===== src/rtl/ssp_arb_pkg.sv =====
// Shared types and helpers for the SSP arbiter: FSM state encoding, the SSP FIFO
// depth, and the round-robin winner search.
package ssp_arb_pkg;

  typedef enum logic [1:0] {
    IDLE   = 2'd0,
    WR     = 2'd1,
    RD     = 2'd2,
    RD_CAP = 2'd3
  } state_e;

  localparam int SSP_FIFO_DEPTH = 4;

  // Largest supported requester count and the index width that covers it.
  localparam int MAX_REQ = 8;
  localparam int PTR_W   = 3;

  // The request vector is zero-padded to MAX_REQ bits by the caller. Because
  // ptr < NREQ and the padding bits are zero, a search that wraps modulo MAX_REQ
  // visits the live requesters in the same order as a search modulo NREQ.
  function automatic logic [PTR_W-1:0] rr_pick(input logic [MAX_REQ-1:0] req,
                                                input logic [PTR_W-1:0]   ptr);
    logic [PTR_W-1:0] idx;
    logic [PTR_W-1:0] win;
    logic             found;
    win   = ptr;
    found = 1'b0;
    for (int i = 0; i < MAX_REQ; i++) begin
      idx = ptr + PTR_W'(i);
      if (!found && req[idx]) begin
        win   = idx;
        found = 1'b1;
      end
    end
    return win;
  endfunction

endpackage


===== src/rtl/ssp_tag_fifo.sv =====
// Circular FIFO of requester IDs; one entry per byte written to the SSP TX FIFO.
// Pointers carry one extra wrap bit so full and empty are told apart by the MSB.
module ssp_tag_fifo #(
  parameter int TAG_DEPTH = 4,
  parameter int TAGW      = 2
) (
  input  logic            clk,
  input  logic            rst,
  input  logic            push,
  input  logic            pop,
  input  logic [TAGW-1:0] din,
  output logic [TAGW-1:0] dout,
  output logic            full,
  output logic            empty
);

  localparam int AW = $clog2(TAG_DEPTH);

  logic [AW:0]     wr_ptr_q, wr_ptr_d;
  logic [AW:0]     rd_ptr_q, rd_ptr_d;
  logic [TAGW-1:0] mem_q [TAG_DEPTH];

  assign empty = (wr_ptr_q == rd_ptr_q);
  assign full  = (wr_ptr_q[AW] != rd_ptr_q[AW]) &&
                 (wr_ptr_q[AW-1:0] == rd_ptr_q[AW-1:0]);
  assign dout  = mem_q[rd_ptr_q[AW-1:0]];

  // NOTE: every variable driven here gets a default first so no path leaves it
  // unassigned and no latch is inferred.
  always_comb begin
    wr_ptr_d = wr_ptr_q;
    rd_ptr_d = rd_ptr_q;
    if (push && !full) wr_ptr_d = wr_ptr_q + (AW+1)'(1);
    if (pop && !empty) rd_ptr_d = rd_ptr_q + (AW+1)'(1);
  end

  // NOTE: state registers use non-blocking assignments so every flop samples
  // the pre-edge value of its neighbours.
  always_ff @(posedge clk or posedge rst) begin
    if (rst) begin
      wr_ptr_q <= '0;
      rd_ptr_q <= '0;
    end else begin
      wr_ptr_q <= wr_ptr_d;
      rd_ptr_q <= rd_ptr_d;
    end
  end

  // NOTE: storage is not reset; resetting the pointers is enough to make every
  // entry unreachable, and it keeps the array plain RAM-style storage.
  always_ff @(posedge clk) begin
    if (push && !full) mem_q[wr_ptr_q[AW-1:0]] <= din;
  end

endmodule


===== src/rtl/ssp_arbiter.sv =====
// Shares one SSP port between NREQ byte requesters: round-robin TX writes, RX
// drains with priority, received bytes tagged with their requester. Optional
// sticky grant under SSP_ARB_LOCK_EN (adds the LOCK input).
module ssp_arbiter
  import ssp_arb_pkg::*;
#(
  parameter  int NREQ      = 4,
  parameter  int TAG_DEPTH = SSP_FIFO_DEPTH,
  localparam int TAGW      = $clog2(NREQ)
) (
  input  logic              PCLK,
  input  logic              CLEAR,
  input  logic [NREQ-1:0]   REQ,
  input  logic [8*NREQ-1:0] REQ_DATA,
  output logic [NREQ-1:0]   GNT,
  input  logic              SSPTXINTR,
  input  logic              SSPRXINTR,
  input  logic [7:0]        PRDATA,
  output logic              PSEL,
  output logic              PWRITE,
  output logic [7:0]        PWDATA,
  output logic              RX_VALID,
  output logic [7:0]        RX_DATA,
  output logic [TAGW-1:0]   RX_TAG,
`ifdef SSP_ARB_LOCK_EN
  input  logic [NREQ-1:0]   LOCK,
`endif
  output logic              RX_ORPHAN
);

  state_e          state_q, state_d;
  logic [TAGW-1:0] ptr_q, ptr_d;
  logic [TAGW-1:0] win_q, win_d;
  logic [NREQ-1:0] gnt_q, gnt_d;
  logic            psel_q, psel_d;
  logic            pwrite_q, pwrite_d;
  logic [7:0]      pwdata_q, pwdata_d;
  logic            rx_valid_q, rx_valid_d;
  logic [7:0]      rx_data_q, rx_data_d;
  logic [TAGW-1:0] rx_tag_q, rx_tag_d;
  logic            rx_orphan_q, rx_orphan_d;

  logic            tag_push, tag_pop, tag_full, tag_empty;
  logic [TAGW-1:0] tag_dout;
  logic [TAGW-1:0] rr_win, pick;
  logic [7:0]      req_bytes [NREQ];

  for (genvar i = 0; i < NREQ; i++) begin : g_bytes
    assign req_bytes[i] = REQ_DATA[8*i +: 8];
  end

  // win_q doubles as "last winner": a locked winner that is still requesting
  // jumps the round-robin order; ptr_q still points past it for when it lets go.
  always_comb begin
    rr_win = TAGW'(rr_pick(MAX_REQ'(REQ), PTR_W'(ptr_q)));
`ifdef SSP_ARB_LOCK_EN
    pick = (LOCK[win_q] && REQ[win_q]) ? win_q : rr_win;
`else
    pick = rr_win;
`endif
  end

  always_comb begin
    state_d     = state_q;
    ptr_d       = ptr_q;
    win_d       = win_q;
    gnt_d       = '0;
    psel_d      = 1'b0;
    pwrite_d    = 1'b0;
    pwdata_d    = pwdata_q;
    rx_valid_d  = 1'b0;
    rx_data_d   = rx_data_q;
    rx_tag_d    = rx_tag_q;
    rx_orphan_d = 1'b0;
    tag_push    = 1'b0;
    tag_pop     = 1'b0;

    // Outputs are computed one state ahead so they register in step with state_q.
    case (state_q)
      IDLE: begin
        if (SSPRXINTR) begin
          state_d = RD;
          psel_d  = 1'b1;
        end else if (|REQ && !SSPTXINTR && !tag_full) begin
          state_d     = WR;
          win_d       = pick;
          gnt_d[pick] = 1'b1;
          psel_d      = 1'b1;
          pwrite_d    = 1'b1;
          pwdata_d    = req_bytes[pick];
        end
      end
      WR: begin
        tag_push = 1'b1;
        ptr_d    = (win_q == TAGW'(NREQ-1)) ? '0 : win_q + TAGW'(1);
        state_d  = IDLE;
      end
      RD: begin
        state_d     = RD_CAP;
        rx_valid_d  = 1'b1;
        rx_data_d   = PRDATA;
        tag_pop     = !tag_empty;
        rx_tag_d    = tag_empty ? '0 : tag_dout;
        rx_orphan_d = tag_empty;
      end
      RD_CAP: state_d = IDLE;
      default: state_d = IDLE;
    endcase
  end

  always_ff @(posedge PCLK or posedge CLEAR) begin
    if (CLEAR) begin
      state_q     <= IDLE;
      ptr_q       <= '0;
      win_q       <= '0;
      gnt_q       <= '0;
      psel_q      <= 1'b0;
      pwrite_q    <= 1'b0;
      pwdata_q    <= '0;
      rx_valid_q  <= 1'b0;
      rx_data_q   <= '0;
      rx_tag_q    <= '0;
      rx_orphan_q <= 1'b0;
    end else begin
      state_q     <= state_d;
      ptr_q       <= ptr_d;
      win_q       <= win_d;
      gnt_q       <= gnt_d;
      psel_q      <= psel_d;
      pwrite_q    <= pwrite_d;
      pwdata_q    <= pwdata_d;
      rx_valid_q  <= rx_valid_d;
      rx_data_q   <= rx_data_d;
      rx_tag_q    <= rx_tag_d;
      rx_orphan_q <= rx_orphan_d;
    end
  end

  ssp_tag_fifo #(
    .TAG_DEPTH (TAG_DEPTH),
    .TAGW      (TAGW)
  ) u_tag_fifo (
    .clk   (PCLK),
    .rst   (CLEAR),
    .push  (tag_push),
    .pop   (tag_pop),
    .din   (win_q),
    .dout  (tag_dout),
    .full  (tag_full),
    .empty (tag_empty)
  );

  assign GNT       = gnt_q;
  assign PSEL      = psel_q;
  assign PWRITE    = pwrite_q;
  assign PWDATA    = pwdata_q;
  assign RX_VALID  = rx_valid_q;
  assign RX_DATA   = rx_data_q;
  assign RX_TAG    = rx_tag_q;
  assign RX_ORPHAN = rx_orphan_q;

endmodule


===== config.mk =====
export PLATFORM = asap7
export DESIGN_NAME = ssp_arbiter
export DESIGN_NICKNAME = d
export VERILOG_FILES = /design/src/rtl/ssp_arb_pkg.sv /design/src/rtl/ssp_tag_fifo.sv /design/src/rtl/ssp_arbiter.sv
export SDC_FILE = /design/constraint.sdc
export NUM_CORES = 1
export LEC_CHECK = 0
export BUFFER_PORTS_ARGS = -buffer_cell BUFx4_ASAP7_75t_R
export CELL_PAD_IN_SITES_DETAIL_PLACEMENT = 0
export CELL_PAD_IN_SITES_GLOBAL_PLACEMENT = 1
export CORE_ASPECT_RATIO = 1.2
export CORE_MARGIN = 1
export CORE_UTILIZATION = 42
export CORNER = TC
export DETAILED_ROUTE_END_ITERATION = 8
export PLACE_DENSITY = 0.79
export SYNTH_ARGS = -nofsm -noshare
export SYNTH_HDL_FRONTEND = slang
export SYNTH_HIERARCHICAL = 1
export SYNTH_MINIMUM_KEEP_SIZE = 0
export SYNTH_SLANG_ARGS = --single-unit

===== constraint.sdc =====
# times in ps, capacitances in fF
create_clock -name PCLK -period 370 [get_ports PCLK]
set_input_delay 74 -clock PCLK [delete_from_list [all_inputs] [get_ports PCLK]]
set_output_delay 74 -clock PCLK [all_outputs]
set_load 1 [all_outputs]

---- Word level (Yosys, flattened, before mapping) ----
Memories as Yosys holds them, arrays and structs flattened.
Cells that the tools add are included.
cells by class
  $add $sub $neg .......................... 10
  order comparisons ....................... 11
  eq/ne operators ......................... 8
  mux-type cells .......................... 54
  bitwise logic cells ..................... 2
  reductions and logical operators ........ 27
operator list
  operator             count
  $lt 3x4->1 const B   7
  $mux 1               27
  $mux 2               11
  $bmux 1 s3           7
  $bmux 8 s2           1
  $mux 8               2
  $logic_and 1x1->1    13
  $add 2x3->3 const B  4
  $mux 4               3
  $logic_not 1->1      10
  $add 2x2->3 const B  2
  $add 3x1->3 const B  2
  $eq 2x2->1 const B   3
  $pmux 2 s3           1
  $lt 2x4->1 const B   1
  $reduce_or 4->1      1
  $add 2x1->3 const B  1
  $eq 3x3->1           1
  $ge 3x3->1 const B   1
  $lt 2x3->1 const B   1
  $ne 3x3->1 const B   1
  $not 2->3            1
  $reduce_and 3->1     1
  $add 2x1->2 const B  1
  9 further kinds      9
word-level totals
  register bits ........................... 38
  RAM bits ................................ 8
  bits of input ports ..................... 48
  output and inout bits ................... 26
  memories kept ........................... 1
memory list
  name              depth  width  rd ports  clocked after Yosys merged registers in  wr ports  line                text
  u_tag_fifo.mem_q  4      2      1         0                                        1         ssp_tag_fifo.sv:21  logic [TAGW-1:0] mem_q [TAG_DEPTH];

---- Depth between registers and ports, before layout ----
Gate-level depths: netlist (run 1).
  depth after elaboration ................. 31
  gate-level depth with buffers ........... 9
  mapped depth without buffers ............ 8

---- By module ----
Netlist (run 1), hierarchy kept.
by module, submodules not included
  module        times used  cells each  area an instance (sq um)  seq. area each (sq um)
  ssp_arbiter   1           190         26.331                    12.131
  ssp_tag_fifo  1           86          11.606                    4.607

---- Worst setup path before layout (run 1) ----
OpenSTA, ideal clock, no wires.
  path type ............................... reg-to-reg
  start ................................... register u_tag_fifo.rd_ptr_q[0]
  end ..................................... register gnt_q[1], in the netlist GNT[1]
  arrival time ............................ 302.8 ps
  path slack .............................. 46.4 ps
  stages on the path, launching flop included .. 9
  path buffers ............................ 1
  cell sequence ........................... DFFASRHQNx1 > XNOR2x1 > NAND3x2 > INVx6 > AOI211x1 > NAND3x1 > INVx1 > BUFx2 > AND3x1
on the way
  cells in the longest elaborated chain, start to end .. 7
ends and longest elaborated chain
  item                    line                text
  from (decl)             ssp_tag_fifo.sv:20  logic [AW:0] rd_ptr_q, rd_ptr_d;
  from (signal assigned)  ssp_tag_fifo.sv:45  rd_ptr_q <= rd_ptr_d;
  $eq 2x2->1              ssp_tag_fifo.sv:25  (wr_ptr_q[AW-1:0] == rd_ptr_q[AW-1:0]);
  $logic_and 1x1->1       ssp_tag_fifo.sv:24  assign full = (wr_ptr_q[AW] != rd_ptr_q[AW]) &&
  net tag_full            ssp_arbiter.sv:43   logic tag_push, tag_pop, tag_full, tag_empty;
  $logic_not 1->1         ssp_arbiter.sv:84   end else if (|REQ && !SSPTXINTR && !tag_full) begin
  $logic_and 1x1->1       ssp_arbiter.sv:84
  $mux 4                  ssp_arbiter.sv:84
  $mux 4                  ssp_arbiter.sv:81   if (SSPRXINTR) begin
  $mux 4                  ssp_arbiter.sv:79   case (state_q)
  net gnt_d[1]            ssp_arbiter.sv:34   logic [NREQ-1:0] gnt_q, gnt_d;
  to (signal assigned)    ssp_arbiter.sv:128  gnt_q <= gnt_d;
  to (decl)               ssp_arbiter.sv:34
The timed path passes the listed nets, and every way through them passes these cells.
A chain may end at the register's enable or synchronous reset.

---- Worst setup path after layout (run 1) ----
  start ................................... register u_tag_fifo.rd_ptr_q[2]
  end ..................................... register pwdata_q[3], in the netlist PWDATA[3]
on the way
  cells in the longest elaborated chain, start to end .. 5
ends and longest elaborated chain
  item                               line                text
  $ne 1x1->1                         ssp_tag_fifo.sv:24
  $logic_and 1x1->1                  ssp_tag_fifo.sv:24
  net tag_full                       ssp_arbiter.sv:43
  $logic_not 1->1                    ssp_arbiter.sv:84
  $logic_and 1x1->1                  ssp_arbiter.sv:84
  $reduce_and 3->1 (no source line)  -
  to (signal assigned)               ssp_arbiter.sv:131  pwdata_q <= pwdata_d;
  to (decl)                          ssp_arbiter.sv:37   logic [7:0] pwdata_q, pwdata_d;
The timed path passes the listed nets, and every way through them passes these cells.

==> results of run 1 <==
[layout make-up]
type | instances | share of cell area
repair buffers | 83 | 0.1691
flip-flops and latches | 46 | 0.3400
well taps | 76 | 0.04502
clock inverters | 1 | 0.001481
multi-input cells | 159 | 0.3466
inverters | 54 | 0.05154
tie cells | 38 | 0.03377
clock buffers | 7 | 0.01244
[logic make-up (layout without fill, tap and decap cells)]
group	Yosys count	after routing	share of synthesized area
flip-flops	46	46	0.4412
XOR/XNOR	8	8	0.03497
AND/OR/NAND/NOR	83	83	0.2098
buffers and inverters	69	145	0.1068
other	2	38	0.002306
AO/OA/AOI/OAI	68	68	0.2048
[worst register-to-register path, delay by kind of cell, from the launching register on]
kind                   cells  stage delay (ps)
flip-flops                 1               77
AO/OA/AOI/OAI              3               84
XOR/XNOR                   1               46
buffers and inverters      2               73
AND/OR/NAND/NOR            2               57
[synth_stat cells (all sizes together), types with 2 or more instances]
library cell	instances	area share
AND2	9	0.021
AND3	15	0.035
AND4	11	0.031
AND5	4	0.012
AO21	22	0.052
AO22	8	0.028
AO221	4	0.017
AOI22	3	0.012
BUF	15	0.040
DFFASRHQN	38	0.38
DFFHQN	8	0.061
INV	54	0.067
NAND2	11	0.025
NAND3	2	0.012
NOR2	12	0.028
OA21	18	0.048
OA211	5	0.015
OA22	5	0.019
OR3	14	0.032
OR4	4	0.011
TIEHI	2	0.0023
XNOR2	6	0.027
XOR2	2	0.0085
[per-layer routing]
layer	global-route usage	part of all wire	wire (microns)
M2	0.1573	0.37	272
M4	0.02608	0.093	69
M6	0	0	0
M5	0.02361	0.055	41
M7	0	0	0
M3	0.1446	0.48	359
[registers in the layout, summed over array words and instances (netlist names)]
signal and flops:
state_q 2, RX_VALID 1, PSEL 1, RX_TAG 2
RX_DATA 8, GNT 4, ptr_q 2, RX_ORPHAN 1
u_tag_fifo/rd_ptr_q 3, u_tag_fifo/wr_ptr_q 3, PWDATA 8, win_q 2
u_tag_fifo/mem_q 8, PWRITE 1
[power groups by stage]
| stage | registers, mW | logic, mW | clock network (mW) |
|---|---|---|---|
| final | 0.277 | 0.473 | 0.0717 |
| after global routing | 0.281 | 0.499 | 0.0767 |
| after CTS | 0.278 | 0.477 | 0.0725 |
| after detailed placement | 0.284 | 0.474 | 0 |
| after global placement | 0.282 | 0.472 | 0 |
| after floorplan | 0.280 | 0.373 | 0 |
[metrics by stage]
stage | area (sq um) | setup WS (ps)
2_1_floorplan | 39.51 | 46.36
4_1_cts | 49.22 | 17.79
5_1_grt | 49.22 | 3.305
3_3_place_gp | 48.54 | 32.63
6_report | 49.22 | 17.12
3_5_place_dp | 48.54 | 25.36
[path summary, 6_finish.rpt]
kind,start,end,slack (ps),cells past startpoint
min,CLEAR,u_tag_fifo/wr_ptr_q[2],30,2
min in group PCLK,SSPRXINTR,state_q[1],49,3
max reg2reg,u_tag_fifo/rd_ptr_q[2],PWDATA[3],17,8
max,u_tag_fifo/rd_ptr_q[2],PWDATA[3],17,8
min reg2reg,u_tag_fifo/mem_q[3][1],u_tag_fifo/mem_q[3][1],64,2
max in group asynchronous,CLEAR,win_q[0],283,3
==> results_dict.tcl, run 1 <==
set metrics [dict create \
    status "complete, no violations" \
    tns_ps 0 \
    row_count 38 \
    post_cts.repair.setup_buffers 0 \
    initial_core_util 0.4280 \
    crit_chain "XOR2x2, NAND3x2, INVx6, AOI211x1, NAND3x1, INVx1, OA21x2, AO221x2" \
    final_max_slew_viol_count 0 \
    timing.hold.ws_ps 29.55 \
    syn_to_final_growth_pct 29.75 \
    portBuffers 73 \
    hold_viol_final 0 \
    io_pins 74 \
    hold_class "in2async" \
    cts_buffer_depth 2 \
    crit_type "reg2reg" \
    ys_seq_area_frac 0.4412 \
    antenna_cells 0 \
    crit_arrival_ps 392 \
    end_kind "flip-flop" \
    grt_util_all_layers 0.07179 \
    final_cells 464 \
    yosysWarnings 33 \
    overflow 0 \
    peakVddDrop_mv 3.514 \
    intPower_mw 0.5096 \
    synth-main-ff-cell "DFFASRHQNx1" \
    p_comb_frac 0.576 \
    hpwl_microns 602.3 \
    coreArea_sq_um 88.65 \
    grt_pass1_vias 2851 \
    drc 0 \
    crit_slowest_cell "DFFASRHQNx1" \
    ant_nets 0 \
    placed_cells 456 \
    max_freq_ghz 2.834 \
    die_y_microns 12.41 \
    startpoint_type "flip-flop" \
    crit_family "compound AO/OA/AOI/OAI gates" \
    fin_nets 435 \
    ys_seq_elements 46 \
    cts_tree "done" \
    cts_buffers 5 \
    n_fill_cell 512 \
    syn_area_sq_um 37.94 \
    utilization 0.5553 \
    grt_max_degree 33 \
    pwr-share-clk 0.087 \
    routedWlPerCell_microns 1.601 \
    via_per_inst 6.037 \
    clk_latency_ps 55 \
    p_total_mw 0.8219 \
    regArea_sq_um 16.74 \
    min_period_ps 352.9 \
    synth_cell_type_count 38 \
    p_sw_mw 0.3123 \
    htreeDepth 2 \
    multi_input_area_sq_um 17.06 \
    leakage_nw 35.52 \
    period_share 0.9537 \
    rsz0062_at_grt "no" \
    final_common_cell "BUFx4" \
    grt_pass1_wl_microns 1238 \
    dieArea_sq_um 132.5 \
    clock-sinks 46 \
    cp_max_fo 16 \
    required_ps 409 \
    async_flop_share 0.8261 \
    setup-violations-final 0 \
    cts-root-buf "BUFx2" \
    maxCapViolations 0 \
    gp_congestion 0.5173 \
    swShare 0.3799 \
    drt_iter0_drc 48 \
    first_pass_iters 4 \
    drt-total-wl_microns 743 \
    final_cell_mix "BUFx4, INVx1, DFFASRHQNx1, TIEHIx1" \
    fp.dieW_microns 10.68 \
    fin_worst_skew_ps 6.215 \
    hold_buffers 0 \
    syn_inst 276 \
    relSlewSlack 0.6509 \
    p_per_area_nw_per_um2 16700 \
    slowest_delay_ps 77 \
    cts_resized 0 \
    vias 2801 \
    worst_pin_slew_ps 111.7 \
    power.share.sequential 0.337 \
    cp_num_buf_inv 2 \
    drive_gt1_frac 0.3892 \
    cts.clk_slew.worst_paths_ps 40 \
    syn_avg_cell_area_sq_um 0.1375 \
]
Note: power is estimated with default switching activity, not from simulation.
==> run 2, diff against run 1 <==
- CELL_PAD_IN_SITES_DETAIL_PLACEMENT: 0 -> unset
- CELL_PAD_IN_SITES_GLOBAL_PLACEMENT: 1 -> unset
- CORE_UTILIZATION: 42 -> 54
- SLEW_MARGIN: unset -> 40
==> run 2 against run 1 <==
Clock skew shrank 0.59 ps. Combinational power about the same. Die area decreased by 19%. Critical path depth stayed put. Via count rose by 1.2%. Sequential cell count unchanged. First-iteration DRC count up 31%. Wire length increased by 0.67%. Cell area down 0.86%. Register-to-register slack about the same. Critical endpoint unchanged. Highest routed layer unchanged.
==> results_dict.tcl, run 2 (synthesis results as in run 1) <==
set metrics [dict create \
    leakage_nw 35.34 \
    crit_type "reg2reg" \
    die_y_microns 11.18 \
    status "complete, no violations" \
    wl_m4_microns 75 \
    p_per_area_nw_per_um2 16680 \
    hold_viol_final 0 \
    drt-total-wl_microns 748 \
    fp.dieW_microns 9.651 \
    drive_gt1_frac 0.3876 \
    routedWlPerCell_microns 1.651 \
    grt_pass1_vias 2745 \
    final_max_slew_viol_count 0 \
    row_count 33 \
    cts.clk_slew.worst_paths_ps 40 \
    coreArea_sq_um 67.84 \
    setup-violations-final 0 \
    grt_max_degree 28 \
    wl_m3_microns 377 \
    cts_tree "done" \
    worst_pin_slew_ps 111.2 \
    final_cell_mix "BUFx4, INVx1, DFFASRHQNx1, TIEHIx1" \
    first_pass_iters 4 \
    dieArea_sq_um 107.9 \
    post_cts.repair.setup_buffers 0 \
    cts_buffers 5 \
    required_ps 409 \
    initial_core_util 0.5592 \
    htreeDepth 2 \
    cts_buffer_depth 2 \
    antenna_cells 0 \
    period_share 0.9499 \
    drt_iter0_drc 63 \
    ant_nets 0 \
    fin_worst_skew_ps 5.621 \
    slowest_delay_ps 77 \
    hold_buffers 0 \
    syn_to_final_growth_pct 28.63 \
    startpoint_type "flip-flop" \
    peakVddDrop_mv 4.062 \
    n_fill_cell 374 \
    overflow 0 \
    drc 0 \
    vias 2834 \
    grt_pass1_wl_microns 1220 \
    hold_class "in2async" \
    gp_congestion 0.5162 \
    cts-root-buf "BUFx2" \
    relSlewSlack 0.6524 \
    io_pins 74 \
    end_kind "flip-flop" \
    clk_latency_ps 55 \
    hpwl_microns 608.7 \
    max_freq_ghz 2.845 \
    wl_m2_microns 246 \
    clock-sinks 46 \
    cp_max_fo 16 \
    tns_ps 0 \
    maxCapViolations 0 \
    final_common_cell "BUFx4" \
    cp_num_buf_inv 2 \
    rsz0062_at_grt "no" \
    crit_slowest_cell "DFFASRHQNx1" \
    min_period_ps 351.5 \
    crit_arrival_ps 390 \
    grt_util_all_layers 0.08906 \
    fin_nets 434 \
    crit_chain "XOR2x2, NAND3x2, INVx6, AOI211x1, NAND3x1, INVx1, OA21x2, AO221x2" \
    cts_resized 0 \
    crit_family "compound AO/OA/AOI/OAI gates" \
    utilization 0.7193 \
    via_per_inst 6.256 \
    portBuffers 73 \
]
==> run 2: cell count changes in the layout (fill, tap and decap cells not counted) <==
cell    previous run  this run
BUFx8              1         0
BUFx6f             0         1
BUFx2              6         7
BUFx3             10         8
==> run 2: cell type report <==
class	instances	area, sq um	area share
clock buffers	7	0.5103	0.01046
clock inverters	1	0.07290	0.001494
inverters	54	2.537	0.05199
multi-input cells	159	17.06	0.3496
flip-flops and latches	46	16.74	0.3430
well taps	66	1.925	0.03944
tie cells	38	1.662	0.03406
repair buffers	82	8.296	0.1700
==> run 2: final timing paths <==
check / from / to / slack, ps / cells past startpoint
worst max-delay path: u_tag_fifo/rd_ptr_q[2] / PWDATA[3] / 19 / 8
worst min register to register: u_tag_fifo/mem_q[3][0] / u_tag_fifo/mem_q[3][0] / 65 / 2
worst min-delay path: CLEAR / u_tag_fifo/rd_ptr_q[1] / 27 / 2
worst max register to register: u_tag_fifo/rd_ptr_q[2] / PWDATA[3] / 19 / 8
min in group PCLK: SSPRXINTR / state_q[1] / 49 / 3
max in group asynchronous: CLEAR / PWDATA[3] / 275 / 3
==> run 2: worst register-to-register path: stages, from the launching register on <==
cell	delay (ps)
DFFASRHQNx1	77
XOR2x2	45
NAND3x2	39
INVx6	17
AOI211x1	25
NAND3x1	17
INVx1	56
OA21x2	40
AO221x2	21
==> run 2: metal layers <==
| layer | global-route usage | vias to the layer above | part of all wire |
|---|---|---|---|
| M4 | 0.03049 | 54 | 0.10 |
| M3 | 0.1870 | 171 | 0.50 |
| M2 | 0.1832 | 1498 | 0.33 |
| M7 | 0 | - | 0 |
| M5 | 0.03433 | 0 | 0.064 |
| M6 | 0 | 0 | 0 |
| M1 | - | 1111 | - |
==> run 2: power breakdown <==
group / internal [mW] / switching [mW] / total [mW] / leakage [nW]
combinational: 0.242 / 0.231 / 0.473 / 26.3
clock: 0.0202 / 0.0447 / 0.0650 / 0.554
sequential: 0.240 / 0.0364 / 0.277 / 8.44
==> run 2: metrics by stage <==
stage | instance area (sq um) | hold WS [ps] | power, mW | instances | worst slack, ps
after floorplan | 39.51 | 63.34 | 0.6535 | 312 | 46.36
after CTS | 48.80 | 26.53 | 0.8170 | 453 | 20.84
after global routing | 48.80 | 25.19 | 0.8471 | 453 | 6.110
final | 48.80 | 26.84 | 0.8142 | 453 | 18.52
after global placement | 48.22 | 65.05 | 0.7500 | 445 | 36.31
after detailed placement | 48.22 | 66.51 | 0.7551 | 445 | 27.60
